## config.mk

```make
export PLATFORM = asap7
export DESIGN_NAME = pwm_sequencer
export DESIGN_NICKNAME = d
export VERILOG_FILES = /design/src/rtl/pwm_seq_pkg.sv /design/src/rtl/pwm_seq_table.sv /design/src/rtl/pwm_sequencer.sv
export SDC_FILE = /design/constraint.sdc
export NUM_CORES = 1
export LEC_CHECK = 0
export BUFFER_PORTS_ARGS = -buffer_cell BUFx2_ASAP7_75t_R
export CAP_MARGIN = 30
export CORE_UTILIZATION = 45
export CORNER = BC
export DETAILED_ROUTE_END_ITERATION = 10
export PLACE_DENSITY = 0.69
export SYNTH_ARGS = -nofsm -noshare
export SYNTH_HDL_FRONTEND = slang
export SYNTH_SLANG_ARGS = --single-unit
```

## constraint.sdc

```tcl
# times in ps, capacitances in fF
create_clock -name HCLK -period 440 [get_ports HCLK]
set_input_delay 110 -clock HCLK [delete_from_list [all_inputs] [get_ports HCLK]]
set_output_delay 110 -clock HCLK [all_outputs]
set_load 1 [all_outputs]
```

## src/rtl/pwm_seq_pkg.sv

```systemverilog
// pwm_seq_pkg: shared types for the PWM pattern sequencer.
//   pwm_state_e : sequencer FSM states (IDLE/LOAD/RUN/DONE)
//   pwm_entry_t : one pattern-table entry {period, duty, rpt}
//   ENTRY_RST   : value every table entry takes in reset
// Period/duty fields are sized for the widest supported CW; narrower
// instances zero-extend on write and truncate on read.
package pwm_seq_pkg;

  localparam int unsigned PWM_CW_MAX = 32;
  localparam int unsigned RPT_W      = 8;

  typedef enum logic [1:0] {
    IDLE = 2'd0,
    LOAD = 2'd1,
    RUN  = 2'd2,
    DONE = 2'd3
  } pwm_state_e;

  typedef struct packed {
    logic [PWM_CW_MAX-1:0] period;
    logic [PWM_CW_MAX-1:0] duty;
    logic [RPT_W-1:0]      rpt;
  } pwm_entry_t;

  localparam pwm_entry_t ENTRY_RST = '{period: '0, duty: '0, rpt: '0};

endpackage

```

## src/rtl/pwm_seq_table.sv

```systemverilog
// pwm_seq_table: DEPTH x pwm_entry_t register file for the sequencer.
// Ports:
//   HCLK, HRESETn : clock, async active-low reset (all entries cleared)
//   i_we, i_waddr, i_wdata : single write port
//   i_raddr, o_rdata_c     : asynchronous (combinational) read port
module pwm_seq_table
  import pwm_seq_pkg::*;
#(
  parameter int unsigned DEPTH = 4
) (
  input  logic                       HCLK,
  input  logic                       HRESETn,
  input  logic                       i_we,
  input  logic [$clog2(DEPTH)-1:0]   i_waddr,
  input  pwm_entry_t                 i_wdata,
  input  logic [$clog2(DEPTH)-1:0]   i_raddr,
  output pwm_entry_t                 o_rdata_c
);

  pwm_entry_t r_mem [DEPTH];

  // Storage: cleared in reset, one entry written per cycle
  always_ff @(posedge HCLK or negedge HRESETn) begin
    if (!HRESETn) begin
      for (int i = 0; i < int'(DEPTH); i++) begin
        r_mem[i] <= ENTRY_RST;
      end
    end else if (i_we) begin
      r_mem[i_waddr] <= i_wdata;
    end
  end

  assign o_rdata_c = r_mem[i_raddr];

endmodule

```

## src/rtl/pwm_sequencer.sv

```systemverilog
// pwm_sequencer: plays a table of PWM entries {period, duty, rpt} in order,
// optionally looping, with one low LOAD cycle between entries.
// Ports:
//   HCLK, HRESETn          : clock, async active-low reset
//   cfg_we/addr/period/duty/rpt : pattern-table write port (any state)
//   num_entries, loop_en   : entries to play (clamped to DEPTH), wrap enable
//   start, stop            : command pulses (stop wins)
//   pwm_o, busy_o, entry_o, done_o : registered status/waveform
//   irq_clr, irq_o         : only when PWM_SEQ_IRQ_EN is defined; sticky
//                            completion/loop-wrap interrupt
module pwm_sequencer
  import pwm_seq_pkg::*;
#(
  parameter int unsigned DEPTH = 4,
  parameter int unsigned CW    = 16
) (
  input  logic                       HCLK,
  input  logic                       HRESETn,
  input  logic                       cfg_we,
  input  logic [$clog2(DEPTH)-1:0]   cfg_addr,
  input  logic [CW-1:0]              cfg_period,
  input  logic [CW-1:0]              cfg_duty,
  input  logic [7:0]                 cfg_rpt,
  input  logic [$clog2(DEPTH):0]     num_entries,
  input  logic                       loop_en,
  input  logic                       start,
  input  logic                       stop,
  output logic                       pwm_o,
  output logic                       busy_o,
  output logic [$clog2(DEPTH)-1:0]   entry_o,
  output logic                       done_o
`ifdef PWM_SEQ_IRQ_EN
  ,
  input  logic                       irq_clr,
  output logic                       irq_o
`endif
);

  localparam int unsigned AW = $clog2(DEPTH);
  localparam int unsigned NW = AW + 1;

  pwm_state_e        r_state, w_state_nxt;
  logic [AW-1:0]     r_idx, w_idx_nxt;
  logic [CW-1:0]     r_period, r_duty, r_cnt;
  logic [RPT_W-1:0]  r_rpt, r_rpt_cnt;
  logic              r_pwm, r_busy, r_done;
  logic [NW-1:0]     w_num;
  logic              w_wrap;
  logic              w_loop_wrap;
  pwm_entry_t        w_wdata, w_rd;
  logic              w_unused_rd;

  assign w_wdata = '{period: PWM_CW_MAX'(cfg_period),
                     duty:   PWM_CW_MAX'(cfg_duty),
                     rpt:    cfg_rpt};

  pwm_seq_table #(.DEPTH(DEPTH)) u_table (
    .HCLK      (HCLK),
    .HRESETn   (HRESETn),
    .i_we      (cfg_we),
    .i_waddr   (cfg_addr),
    .i_wdata   (w_wdata),
    .i_raddr   (r_idx),
    .o_rdata_c (w_rd)
  );

  // Upper field bits beyond CW are always zero
  assign w_unused_rd = ^{w_rd.period, w_rd.duty};

  assign w_num  = (num_entries > NW'(DEPTH)) ? NW'(DEPTH) : num_entries;
  // >= keeps the counter bounded even if period shrinks below it
  assign w_wrap = (r_state == RUN) && (r_cnt >= r_period);

  // FSM state register
  always_ff @(posedge HCLK or negedge HRESETn) begin
    if (!HRESETn) begin
      r_state <= IDLE;
      r_idx   <= '0;
    end else begin
      r_state <= w_state_nxt;
      r_idx   <= w_idx_nxt;
    end
  end

  // Next-state and entry-index selection; stop overrides everything
  always_comb begin
    w_state_nxt = r_state;
    w_idx_nxt   = r_idx;
    w_loop_wrap = 1'b0;
    case (r_state)
      IDLE: begin
        if (start && (num_entries != '0)) begin
          w_state_nxt = LOAD;
          w_idx_nxt   = '0;
        end
      end
      LOAD: w_state_nxt = RUN;
      RUN: begin
        if (w_wrap) begin
          if (r_rpt_cnt < r_rpt) begin
            w_state_nxt = RUN;
          end else if ((NW'(r_idx) + NW'(1)) < w_num) begin
            w_idx_nxt   = r_idx + AW'(1);
            w_state_nxt = LOAD;
          end else if (loop_en) begin
            w_idx_nxt   = '0;
            w_state_nxt = LOAD;
            w_loop_wrap = 1'b1;
          end else begin
            w_state_nxt = DONE;
          end
        end
      end
      DONE:    w_state_nxt = IDLE;
      default: w_state_nxt = IDLE;
    endcase
    if (stop) begin
      w_state_nxt = IDLE;
      w_loop_wrap = 1'b0;
    end
  end

  // Active entry, period counter and repeat counter
  always_ff @(posedge HCLK or negedge HRESETn) begin
    if (!HRESETn) begin
      r_period  <= '0;
      r_duty    <= '0;
      r_rpt     <= '0;
      r_cnt     <= '0;
      r_rpt_cnt <= '0;
    end else if (r_state == LOAD) begin
      r_period  <= CW'(w_rd.period);
      r_duty    <= CW'(w_rd.duty);
      r_rpt     <= w_rd.rpt;
      r_cnt     <= '0;
      r_rpt_cnt <= '0;
    end else if (r_state == RUN) begin
      if (w_wrap) begin
        r_cnt <= '0;
        if (r_rpt_cnt < r_rpt) begin
          r_rpt_cnt <= r_rpt_cnt + RPT_W'(1);
        end
      end else begin
        r_cnt <= r_cnt + CW'(1);
      end
    end
  end

  // Registered outputs; pwm lags the counter by one cycle
  always_ff @(posedge HCLK or negedge HRESETn) begin
    if (!HRESETn) begin
      r_pwm  <= 1'b0;
      r_busy <= 1'b0;
      r_done <= 1'b0;
    end else begin
      r_pwm  <= (r_state == RUN) && (r_cnt < r_duty);
      r_busy <= (w_state_nxt != IDLE);
      r_done <= (w_state_nxt == DONE);
    end
  end

  assign pwm_o   = r_pwm;
  assign busy_o  = r_busy;
  assign done_o  = r_done;
  assign entry_o = r_idx;

`ifdef PWM_SEQ_IRQ_EN
  logic r_irq;

  // Sticky interrupt: set after DONE or on loop wrap, clear has priority
  always_ff @(posedge HCLK or negedge HRESETn) begin
    if (!HRESETn) begin
      r_irq <= 1'b0;
    end else if (irq_clr) begin
      r_irq <= 1'b0;
    end else if ((r_state == DONE) || w_loop_wrap) begin
      r_irq <= 1'b1;
    end
  end

  assign irq_o = r_irq;
`endif

endmodule

```

After elaboration in Yosys (flattened, before gate mapping)
Cells that the tools add are included.
{"block": "totals", "n_memories": 0, "latch_bits": 0, "regBits": 359, "ram_bits": 0, "mem_bits_ro": 0, "elab_cells": 84}
{"block": "classes", "n_addsub": 4, "shifts": 0, "n_reduce_logical": 13, "n_bitwise": 2, "n_mux": 27, "eq_ne": 8, "n_div": 0, "order_cmp": 8, "mul": 0}
{"cell": "288-bit bitwise mux", "n": 1}
{"cell": "72-bit binary-select mux with 2-bit select", "n": 1}
{"cell": "72-bit demux with 2-bit select", "n": 1}
{"cell": "56-bit two-way mux", "n": 2}
{"cell": "72-bit two-way mux", "n": 1}
{"cell": "16-bit two-way mux", "n": 3}
{"cell": "8-bit two-way mux", "n": 4}
{"cell": "2-bit two-way mux", "n": 11}
{"cell": "16-bit by 1-bit adder with 16-bit output, second input constant", "n": 1}
{"cell": "16-bit >= comparator", "n": 1}
{"cell": "16-bit less-than comparator", "n": 1}
{"cell": "2-bit nonzero test", "n": 5}
{"cell": "8-bit by 1-bit adder with 8-bit output, second input constant", "n": 1}
{"cell": "8-bit less-than comparator", "n": 1}
{"cell": "2-bit case mux with 4 select lines", "n": 1}
{"cell": "2-bit equality test, second input constant", "n": 3}
{"cell": "3-bit >= comparator, second input constant", "n": 2}
{"cell": "2-bit inequality test, second input constant", "n": 3}
{"cell": "2-bit inverter with 3-bit output", "n": 2}
{"cell": "5-bit AND reduction", "n": 1}
{"cell": "1-bit logical AND", "n": 4}
{"cell": "2-bit case mux with 2 select lines", "n": 1}
{"cell": "2-bit by 1-bit adder with 3-bit output, second input constant", "n": 1}
{"cell": "3-bit > comparator, second input constant", "n": 1}
{"cell": "9 further kinds", "n": 9}

Longest topological paths before layout
Gate-level depths: netlist of the first run.
{"block": "depth", "word_depth": 9, "ltp_mapped": 9, "depth_no_buf": 7}

Hierarchy
From an unflattened synthesis of the first run, not the netlist that was laid out.
{"block": "unflattened", "hier_cells": 2015, "area_unflattened_um2": 281.861}
{"module": "pwm_seq_table", "n_inst": 1, "cells_per_inst": 1597, "area_per_inst_um2": 222.724}
{"module": "pwm_sequencer", "n_inst": 1, "cells_per_inst": 418, "area_per_inst_um2": 59.136}

Worst setup path after synthesis of the first run
No wires, ideal clock.
{"block": "synth_timing", "path_type": "register to register", "start": "reg r_cnt[1]", "end": "reg r_cnt[15]", "n_path_buf": 0, "required_time_ps": 425.5, "arrival_time_ps": 252.6, "path_stages_with_launch": 8, "slack_ps": 172.9, "setup_time_ps": 14.5, "cell_sequence": "DFFASRHQNx1 > OR5x1 > OR5x1 > OR3x1 > OR3x2 > OR4x2 > XNOR2x1 > AND2x4"}
{"block": "synth_via", "elab_chain_len": 5}
{"element": "start, declared", "line_no": "pwm_sequencer.sv:44", "text": "logic [CW-1:0] r_period, r_duty, r_cnt;"}
{"element": "start signal, assigned", "line_no": "pwm_sequencer.sv:144", "text": "r_cnt <= r_cnt + CW'(1);"}
{"element": "16-bit >= comparator", "line_no": "pwm_sequencer.sv:72", "text": "assign w_wrap = (r_state == RUN) && (r_cnt >= r_period);"}
{"element": "1-bit logical AND", "line_no": "pwm_sequencer.sv:72"}
{"element": "16-bit two-way mux *", "line_no": "pwm_sequencer.sv:138", "text": "if (w_wrap) begin"}
{"element": "16-bit two-way mux *", "line_no": "pwm_sequencer.sv:137", "text": "end else if (r_state == RUN) begin"}
{"element": "16-bit two-way mux *", "line_no": "pwm_sequencer.sv:131", "text": "end else if (r_state == LOAD) begin"}
Mark *: on every way between the ends. The rest lies on a longest branch, timed or not. The select of a mux whose other input is x is not followed.
A chain may end at the register's enable or synchronous reset.

Worst setup path after layout of the first run
{"block": "layout_timing", "start": "reg r_idx[1] (netlist: entry_o[1])", "end": "out entry_o[1]"}
{"element": "start, declared", "line_no": "pwm_sequencer.sv:43", "text": "logic [AW-1:0] r_idx, w_idx_nxt;"}
{"element": "start signal, assigned", "line_no": "pwm_sequencer.sv:81", "text": "r_idx <= w_idx_nxt;"}
{"element": "end, declared", "line_no": "pwm_sequencer.sv:30", "text": "output logic [$clog2(DEPTH)-1:0] entry_o,"}
No word-level cell between the ends.

==> results of run 1 <==
routing by layer:
layer,share of wire,vias to the layer above,global-route usage,routed length (um)
M5,0.021,0,0.01620,72
M1,-,4119,-,-
M4,0.11,76,0.02211,401
M2,0.39,6390,0.2403,1384
M3,0.47,703,0.1764,1646
M6,0,0,0,0
M7,0,-,0,0
state kept, by name, summed over array words and instances, names as in the netlist:
name and count:
u_table.r_mem 160, r_cnt 16, r_duty 16, r_period 16, r_rpt 8, r_rpt_cnt 8, entry_o 2, r_state 2
busy_o 1, done_o 1, pwm_o 1
worst max-delay path, delay by kind of cell, from the launching register on:
kind,cells,cell delay (ps)
flip-flops,1,80
buffers and inverters,3,69
cell usage after synthesis:
master / number
OR2x2: 5
AND2x4: 1
OR3x1: 40
DFFASRHQNx1: 231
NAND2x1: 25
AOI22x1: 2
XOR2x2: 1
OA211x2: 32
AOI211x1: 1
MAJx2: 6
BUFx2: 74
AO32x1: 9
BUFx6f: 1
OA31x2: 1
OA22x2: 1
OR3x2: 1
OA21x2: 36
NOR2x1: 172
AND3x1: 16
OR3x4: 2
AO22x1: 10
XNOR2x2: 12
OA221x2: 1
OR4x2: 1
AO21x1: 213
AND4x1: 3
OA222x2: 23
AOI21x1: 32
TIEHIx1: 1
INVx1: 58
OAI21x1: 14
AND2x2: 66
XNOR2x1: 1
AOI221x1: 2
OR5x1: 3
AND5x1: 3
OR4x1: 4
AO31x2: 3
AO221x1: 2
OAI22x1: 2
how the worst min path moves through the flow:
stage / slack (ps) / cells past startpoint / endpoint / start
3_3_place_gp: 40 / 1 / r_duty[10] / r_duty[10]
6_report: 40 / 1 / r_duty[10] / r_duty[10]
3_5_place_dp: 40 / 1 / r_duty[10] / r_duty[10]
5_1_grt: 41 / 1 / r_duty[10] / r_duty[10]
4_1_cts: 40 / 1 / r_duty[10] / r_duty[10]
2_1_floorplan: 38 / 1 / r_period[0] / r_period[0]
through the flow:
step | area, um2 | power [W] | hold WS [ps] | setup WS, ps | std cells
global placement | 184.1 | 0.001591 | 39.51 | 154.9 | 1478
CTS | 190.6 | 0.002226 | 39.85 | 96.32 | 1522
detailed placement | 184.1 | 0.001596 | 39.59 | 150.5 | 1478
floorplan | 179.7 | 0.001501 | 37.56 | 172.9 | 1341
finish | 190.6 | 0.002223 | 39.60 | 98.63 | 1522
global route | 190.6 | 0.002295 | 40.65 | 89.45 | 1522
cells in the final DEF, fill, tap and decap left out, drive strengths merged:
cell / count
OA31: 1
AO31: 3
INV: 61
DFFASRHQN: 231
OA22: 1
NOR2: 172
XOR2: 1
AOI221: 2
BUF: 111
OA211: 32
OA21: 36
TIEHI: 231
AND2: 67
NAND2: 25
AO21: 213
AND4: 3
OA222: 23
MAJ: 6
AO221: 2
AO32: 9
OAI21: 14
OAI22: 2
XNOR2: 13
AND3: 16
OR5: 3
AOI211: 1
OR3: 43
AND5: 3
OR2: 5
OR4: 5
AO22: 10
AOI22: 2
AOI21: 32
OA221: 1
power by group:
group | internal [W] | total (W) | switching [W]
registers | 0.000871 | 0.00102 | 0.000154
logic | 0.000315 | 0.000563 | 0.000248
clock network | 0.000357 | 0.000635 | 0.000278
total | 0.00154 | 0.00222 | 0.000680
area by class of cell:
type                    instances  area share
clock buffers                  41     0.03274
tie cells                     231     0.05301
well taps                     142     0.02172
clock inverters                 3    0.001147
repair buffers                 70     0.03022
multi-input cells             746      0.3884
inverters                      58     0.01331
flip-flops and latches        231      0.4594
cell families after synthesis:
family                     count (synthesis)  share of synthesized area
and+or+nand+nor                          342                     0.1791
xor gates and xnor gates                  14                    0.01332
other                                      1                  0.0002578
adders and majority gates                  6                   0.004640
DFF                                      231                     0.5161
AOI/OAI and AO/OA                        384                     0.2390
buffers and inverters                    133                    0.04761
==> impl_results.md, run 1 <==
- Status: completed
- Least-Margin Pin Slew: 209.4 ps
- Port bufs: 55
- Setup TNS: 0 ps
- Vias in the first global route: 10,170
- Die width: 21.42 um
- Worst-path clk slew: 12 ps
- CP max stage delay: 80 ps
- DR iter-0 viols: 421
- Setup slack, reg-to-reg: 155 ps
- Post-route minimum period: 341.4 ps
- First-pass GRT wire length: 5512 um
- Die Span Y: 21.42 um
- Core ar.: 371.6 um2
- Fmax: 2.929 GHz
- R2r worst-path depth: 7
- Final Max Slew Viols: 0
- Max transition margin: 0.3456
- GP Congestion: 0.5563
- Clock Skew: 5.890 ps
- P_leak: 87.96 nW
- Worst r2r src: r_cnt[1]
- Initial Utilization: 0.4565
- Final worst-path cycle share: 0.7758
- Via-per-instance ratio: 7.417
- TritonCTS buffer count: 27
- Maximum clock insertion buffer count: 3
- Final setup viols: 0
- Crit path from: entry_o[1]
- DR WL/cell: 2.303 um
- Pwr Density: 11,660 nW/um2
- Cell Area, Synth: 169.7 um2
- Level count of the clock H-tree: 1
- Setup crit end: entry_o[1]
- R2r endpoint: r_cnt[15]
- Total Wirelength: 3505 um
- Kind of critical path: reg2out
- Gr usage total: 0.09236
- Synth cell types: 40
- Share of cells above drive strength 1: 0.2246
- Fin nets: 1,416
- Ports: 56
- Total number of vias: 11,290
- DRT antenna net count: 0
- Worst path cell trace: INVx1 > BUFx3 > BUFx2
- # rows: 71
- Drt pass-1 iters: 4
- Worst EP arrival: 231 ps
- # resized after CTS: 0
- Root buffer cell: BUFx4
- Hold Buf Count CTS: 0
- Area leader, netlist: DFFASRHQNx1
- Post-CTS Setup Bufs: 0
- Req. time, crit path: 330 ps
- Pin count of the biggest net entering global routing: 69
- Sequential cell area: 87.57 um2
- Synth Instances: 1,111
- Worst path slowest cell: DFFASRHQNx1
- Die area: 458.7 um2
- CP max FO: 21
- DPL Wire Length: 2230 um
- Crit start category: flip-flop
- Area grow syn2layout: 12.34%
- Area of the multi-input gates: 74.04 um2
- Max Cap Viol: 0
- Clk sinks: 231
- Peak supply drop: 0.003681 V
- CTS tree: done
- CP Capture Type: output port
- DRC: 0
- Worst hold-check path type: reg2reg
- Fin util: 0.5129
- Final Hold Viols: 0
- Unrepaired setup endpoints after global routing: false
- Clk Latency, worst-skew pair: 74 ps
- Synth Area per Inst: 0.1527 um2
- Syn. warnings: 1
- Top cells by area, synth: DFFASRHQNx1 (52%), AO21x1 (11%), NOR2x1 (8.9%)
- Sequential area share after synthesis: 0.5161
- Area share of the largest cell type after synthesis: 0.5161
- #FFs+latches synth: 231
- Fillers: 1,894
- N_diodes: 0
- GRT Residual Overflow: 0
(Power assumes the default switching activity.)
==> run 2, diff against run 1 <==
Clock period 440 ps to 335 ps, I/O delays scaled along.
==> impl_results.md, run 2 (same netlist as run 1, synthesis figures left out) <==
- Status: completed
- Initial Utilization: 0.4565 (unchanged)
- Via-per-instance ratio: 7.413 (about the same)
- # resized after CTS: 0 (unchanged)
- CP Capture Type: output port
- Most frequent cells in the layout: DFFASRHQNx1 (231), TIEHIx1 (231), AO21x1 (213)
- Share of cells above drive strength 1: 0.2274 (+0.002799)
- Gr usage total: 0.09138 (-0.0009863)
- Clk Latency, worst-skew pair: 75 ps (about the same)
- Die area: 458.7 um2 (unchanged)
- P_leak: 88.78 nW (+0.93%)
- DRT antenna net count: 0 (unchanged)
- Die width: 21.42 um (unchanged)
- Worst-path clk slew: 13 ps (about the same)
- Pin count of the biggest net entering global routing: 81 (+17%)
- Unrepaired setup endpoints after global routing: false
- GRT Residual Overflow: 0 (unchanged)
- DR iter-0 viols: 291 (-31%)
- N_diodes: 0 (unchanged)
- Fmax: 3.420 GHz
- DR WL/cell: 2.276 um (-1.2%)
- Clk sinks: 231 (unchanged)
- Pwr Density: 15,150 nW/um2 (+30%)
- Clock Skew: 5.883 ps (-0.006190 ps)
- Max transition margin: 0.5214 (+0.1758)
- Core ar.: 371.6 um2 (unchanged)
- Final worst-path cycle share: 0.8729
- Worst path cell trace: INVx1 > BUFx2
- Largest Register: u_table.r_mem
- CP max stage delay: 53 ps (-26 ps)
- Post-route minimum period: 292.4 ps
- Maximum clock insertion buffer count: 3 (unchanged)
- DRC: 0 (unchanged)
- Drt pass-1 iters: 4 (unchanged)
- Root buffer cell: BUFx4
- Total Wirelength: 3476 um (-0.83%)
- Kind of critical path: reg2out
- Vias in the first global route: 10,090 (-0.82%)
- Setup TNS: 0 ps (unchanged)
- CTS tree: done
- GP Congestion: 0.5679 (+2.1%)
- Post-CTS Setup Bufs: 0 (unchanged)
- Peak supply drop: 0.004360 V (+18%)
- Die Span Y: 21.42 um (unchanged)
- CP max FO: 14 (-33%)
- Hold Buf Count CTS: 0 (unchanged)
- Max FFs per register: 160 (unchanged)
- Max Cap Viol: 0 (unchanged)
- Final Hold Viols: 0 (unchanged)
- Area grow syn2layout: 12.68%
- Least-Margin Pin Slew: 153.2 ps (-56.25 ps)
- First-pass GRT wire length: 5431 um (-1.5%)
- CP top delay family: buffers and inverters
- Level count of the clock H-tree: 1 (unchanged)
- Worst EP arrival: 209 ps (-23 ps)
- Crit start category: flip-flop
- Final setup viols: 0 (unchanged)
- Fin util: 0.5144 (+0.001530)
- TritonCTS buffer count: 27 (unchanged)
- Worst path slowest cell: INVx1
- DPL Wire Length: 2252 um (+1.0%)
- Port bufs: 55 (unchanged)
- Req. time, crit path: 251 ps (-79 ps)
- WP buf/inv: 2 (-1)
- Total number of vias: 11,320 (+0.27%)
- # rows: 71 (unchanged)
- Final Max Slew Viols: 0 (unchanged)
- Worst hold-check path type: in2async
- Ports: 56 (unchanged)
- Fin nets: 1,424 (+0.56%)
run 2: cell count changes in the layout (fill, tap and decap cells not counted), sizes merged:
cell  before  now
BUF      111  119
INV       61   58
run 2: area by class of cell:
cell class | instances | area (um2)
sequential | 231 | 87.57
inverter | 58 | 2.537
tap | 142 | 4.141
clock buffer | 41 | 6.153
fill | 1880 | 180.5
multi-input combinational | 746 | 74.04
timing repair buffer | 78 | 6.634
tie | 231 | 10.10
run 2: worst paths after layout:
path | from | endpoint | slack (ps) | cells after the start
max | entry_o[1] | entry_o[1] | 43 | 2
min | HRESETn | pwm_o | 17 | 1
max reg2reg | r_cnt[1] | r_cnt[15] | 50 | 7
min reg2reg | r_duty[0] | r_duty[0] | 40 | 1
max in group asynchronous | HRESETn | u_table.r_mem[84] | 224 | 2
min in group HCLK | cfg_period[9] | u_table.r_mem[265] | 25 | 2
run 2: power by group:
group | internal (W) | total [W] | switching, W
Sequential | 0.00114 | 0.00134 | 0.000197
Clock | 0.000459 | 0.000818 | 0.000359
Combinational | 0.000414 | 0.000738 | 0.000324
Total | 0.00202 | 0.00290 | 0.000880
run 2: metrics by stage:
stage                     cells  power (W)  setup WS, ps  cell area [um2]  hold WS [ps]
after detailed placement   1486   0.002092         57.01            185.0         39.82
after global routing       1527   0.002984         32.85            191.2         14.24
after CTS                  1527   0.002899         40.89            191.2         17.90
after global placement     1486   0.002083         60.70            185.0         39.33
final                      1527   0.002896         42.57            191.2         17.27
after floorplan            1341   0.001972         67.90            179.7         37.56
run 2: metal layers:
layer / up-vias / share of wire / routed length (um) / global-route usage
M7: - / 0 / 0 / 0
M1: 4132 / - / - / -
M3: 656 / 0.48 / 1676 / 0.1819
M6: 0 / 0 / 0 / 0
M4: 74 / 0.10 / 349 / 0.01649
M5: 0 / 0.021 / 73 / 0.01664
M2: 6457 / 0.40 / 1376 / 0.2333
==> run 3, diff against run 2 <==
Settings changed: PLACE_DENSITY 0.69 to 0.68, SYNTH_HIERARCHICAL from default to 1, SYNTH_MINIMUM_KEEP_SIZE from default to 0.
==> impl_results.md, run 3 <==
- Max FFs per register: 160 (unchanged)
- Gr usage total: 0.09353 (+0.002152)
- Worst hold slack: 20.26 ps (+2.989 ps)
- Maximum clock insertion buffer count: 3 (unchanged)
- Unrepaired setup endpoints after global routing: false
- Max transition margin: 0.5743 (+0.05291)
- Worst EP arrival: 352 ps (+143 ps)
- Syn. warnings: 33 (+32)
- Area grow syn2layout: 7.645%
- CTS tree: done
- Clk sinks: 231 (unchanged)
- Die width: 22.45 um (+4.8%)
- # rows: 75 (+5.6%)
- Worst hold-check path type: in2async
- Worst-path clk slew: 12 ps (about the same)
- Fin util: 0.4902 (-0.02419)
- Final Max Slew Viols: 0 (unchanged)
- Final WS setup: 40.52 ps (-2.042 ps)
- Drt pass-1 iters: 4 (unchanged)
- P_leak: 98.63 nW (+11%)
- DR iter-0 viols: 297 (+2.1%)
- Least-Margin Pin Slew: 136.2 ps (-16.93 ps)
- # resized after CTS: 0 (unchanged)
- Peak supply drop: 0.004166 V (-4.4%)
- M3 usage: 0.1869 (+0.005022)
- First-pass GRT wire length: 6147 um (+13%)
- Synth Instances: 1,361 (+23%)
- M4 Track Usage GR: 0.01536 (-0.001132)
- Cell Area, Synth: 188.2 um2 (+11%)
- Kind of critical path: reg2reg
- Share of cells above drive strength 1: 0.2529 (+0.02543)
- Fin nets: 1,609 (+13%)
- Hold Buf Count CTS: 0 (unchanged)
- Pwr Density: 13,900 nW/um2 (-8.2%)
- Post-route minimum period: 294.5 ps (+2.042 ps)
- TritonCTS buffer count: 27 (unchanged)
- N_diodes: 0 (unchanged)
- Clk Latency, worst-skew pair: 76 ps (about the same)
- Die Span Y: 22.45 um (+4.8%)
- GR Layer Usage M2: 0.2398 (+0.006503)
- Largest Register: u_table/r_mem
- Placed Area: 196.5 um2 (+6.2%)
- Gr busiest metal: M2
- Pin count of the biggest net entering global routing: 58 (-28%)
- DRT antenna net count: 0 (unchanged)
- Core ar.: 413.3 um2 (+11%)
- Synth Area per Inst: 0.1383 um2 (-9.4%)
- Ports: 56 (unchanged)
- Post-CTS Setup Bufs: 0 (unchanged)
- GRT Residual Overflow: 0 (unchanged)
- Final Hold Viols: 0 (unchanged)
- Max Cap Viol: 0 (unchanged)
- Clock Skew: 6.277 ps (+0.3934 ps)
- DRC: 0 (unchanged)
- Post-place setup slack: 42.13 ps (-14.89 ps)
- Setup TNS: 0 ps (unchanged)
- CP max FO: 25 (+11)
- Root buffer cell: BUFx4
- Total Wirelength: 3958 um (+14%)
- Level count of the clock H-tree: 1 (unchanged)
- DR WL/cell: 2.301 um (+1.1%)
- Total number of vias: 12,850 (+14%)
- Final worst-path cycle share: 0.8790 (+0.006095)
- Vias in the first global route: 11,530 (+14%)
- Status: completed
- Crit start category: flip-flop
- Initial Utilization: 0.4554 (-0.001135)
- Fmax: 3.396 GHz (-0.69%)
- Port bufs: 55 (unchanged)
- CP Capture Type: flip-flop
- Die area: 504.1 um2 (+9.9%)
- Final setup viols: 0 (unchanged)
- Via-per-instance ratio: 7.473 (+0.81%)
- GP Congestion: 0.5588 (-1.6%)
- Most frequent cells in the layout: DFFASRHQNx1 (231), TIEHIx1 (231), INVx1 (183)
- Req. time, crit path: 393 ps (+141 ps)
- Finished Cell Area: 202.6 um2 (+6.0%)
- DPL Wire Length: 2507 um (+11%)
run 3: layout make-up:
| cell class | count | area [um2] |
|---|---|---|
| Timing Repair Buffer | 89 | 7.596 |
| Tap cell | 150 | 4.374 |
| Clock buffer | 40 | 6.080 |
| Clock inverter | 1 | 0.07290 |
| Inverter | 186 | 8.194 |
| Multi-Input combinational cell | 792 | 78.64 |
| Tie cell | 231 | 10.10 |
| Sequential cell | 231 | 87.57 |
| Fill cell | 2157 | 210.7 |
run 3: path summary, 6_finish.rpt:
path                                      end  cells after the start   startpoint  slack [ps]
setup / recovery                     r_cnt[8]                      8     r_cnt[7]          41
hold / removal              u_table/r_mem[44]                      1      HRESETn          20
setup reg to reg                     r_cnt[8]                      8     r_cnt[7]          41
hold reg to reg                   r_period[0]                      2  r_period[0]          48
max in group asynchronous  u_table/r_mem[162]                      2      HRESETn         234
min in group HCLK            u_table/r_mem[8]                      2  cfg_duty[0]          24
run 3: critical path: stages, from the launching register on:
cell,delay (ps)
DFFASRHQNx1,55
XNOR2x2,29
OA211x2,26
OA211x2,27
AOI221x1,17
OA211x2,32
AND2x2,40
AND5x1,35
AO21x1,12
run 3: power breakdown:
| group | internal, W | leakage [nW] | switching (W) | total, W |
|---|---|---|---|---|
| sequential | 0.00112 | 26.7 | 0.000137 | 0.00126 |
| clock | 0.000457 | 5.19 | 0.000359 | 0.000816 |
| combinational | 0.000386 | 66.7 | 0.000357 | 0.000744 |
run 3: stage by stage:
| stage | total power (W) | cells |
|---|---|---|
| final | 0.002817 | 1720 |
| after global routing | 0.002906 | 1720 |
| after CTS | 0.002822 | 1720 |
| after detailed placement | 0.002014 | 1679 |
| after global placement | 0.002007 | 1679 |
| after floorplan | 0.001916 | 1589 |
run 3: metal layers:
layer	up-vias	wire (um)
M7	-	0
M4	75	442
M3	798	1936
M5	0	72
M2	7259	1506
M6	0	0
M1	4721	-
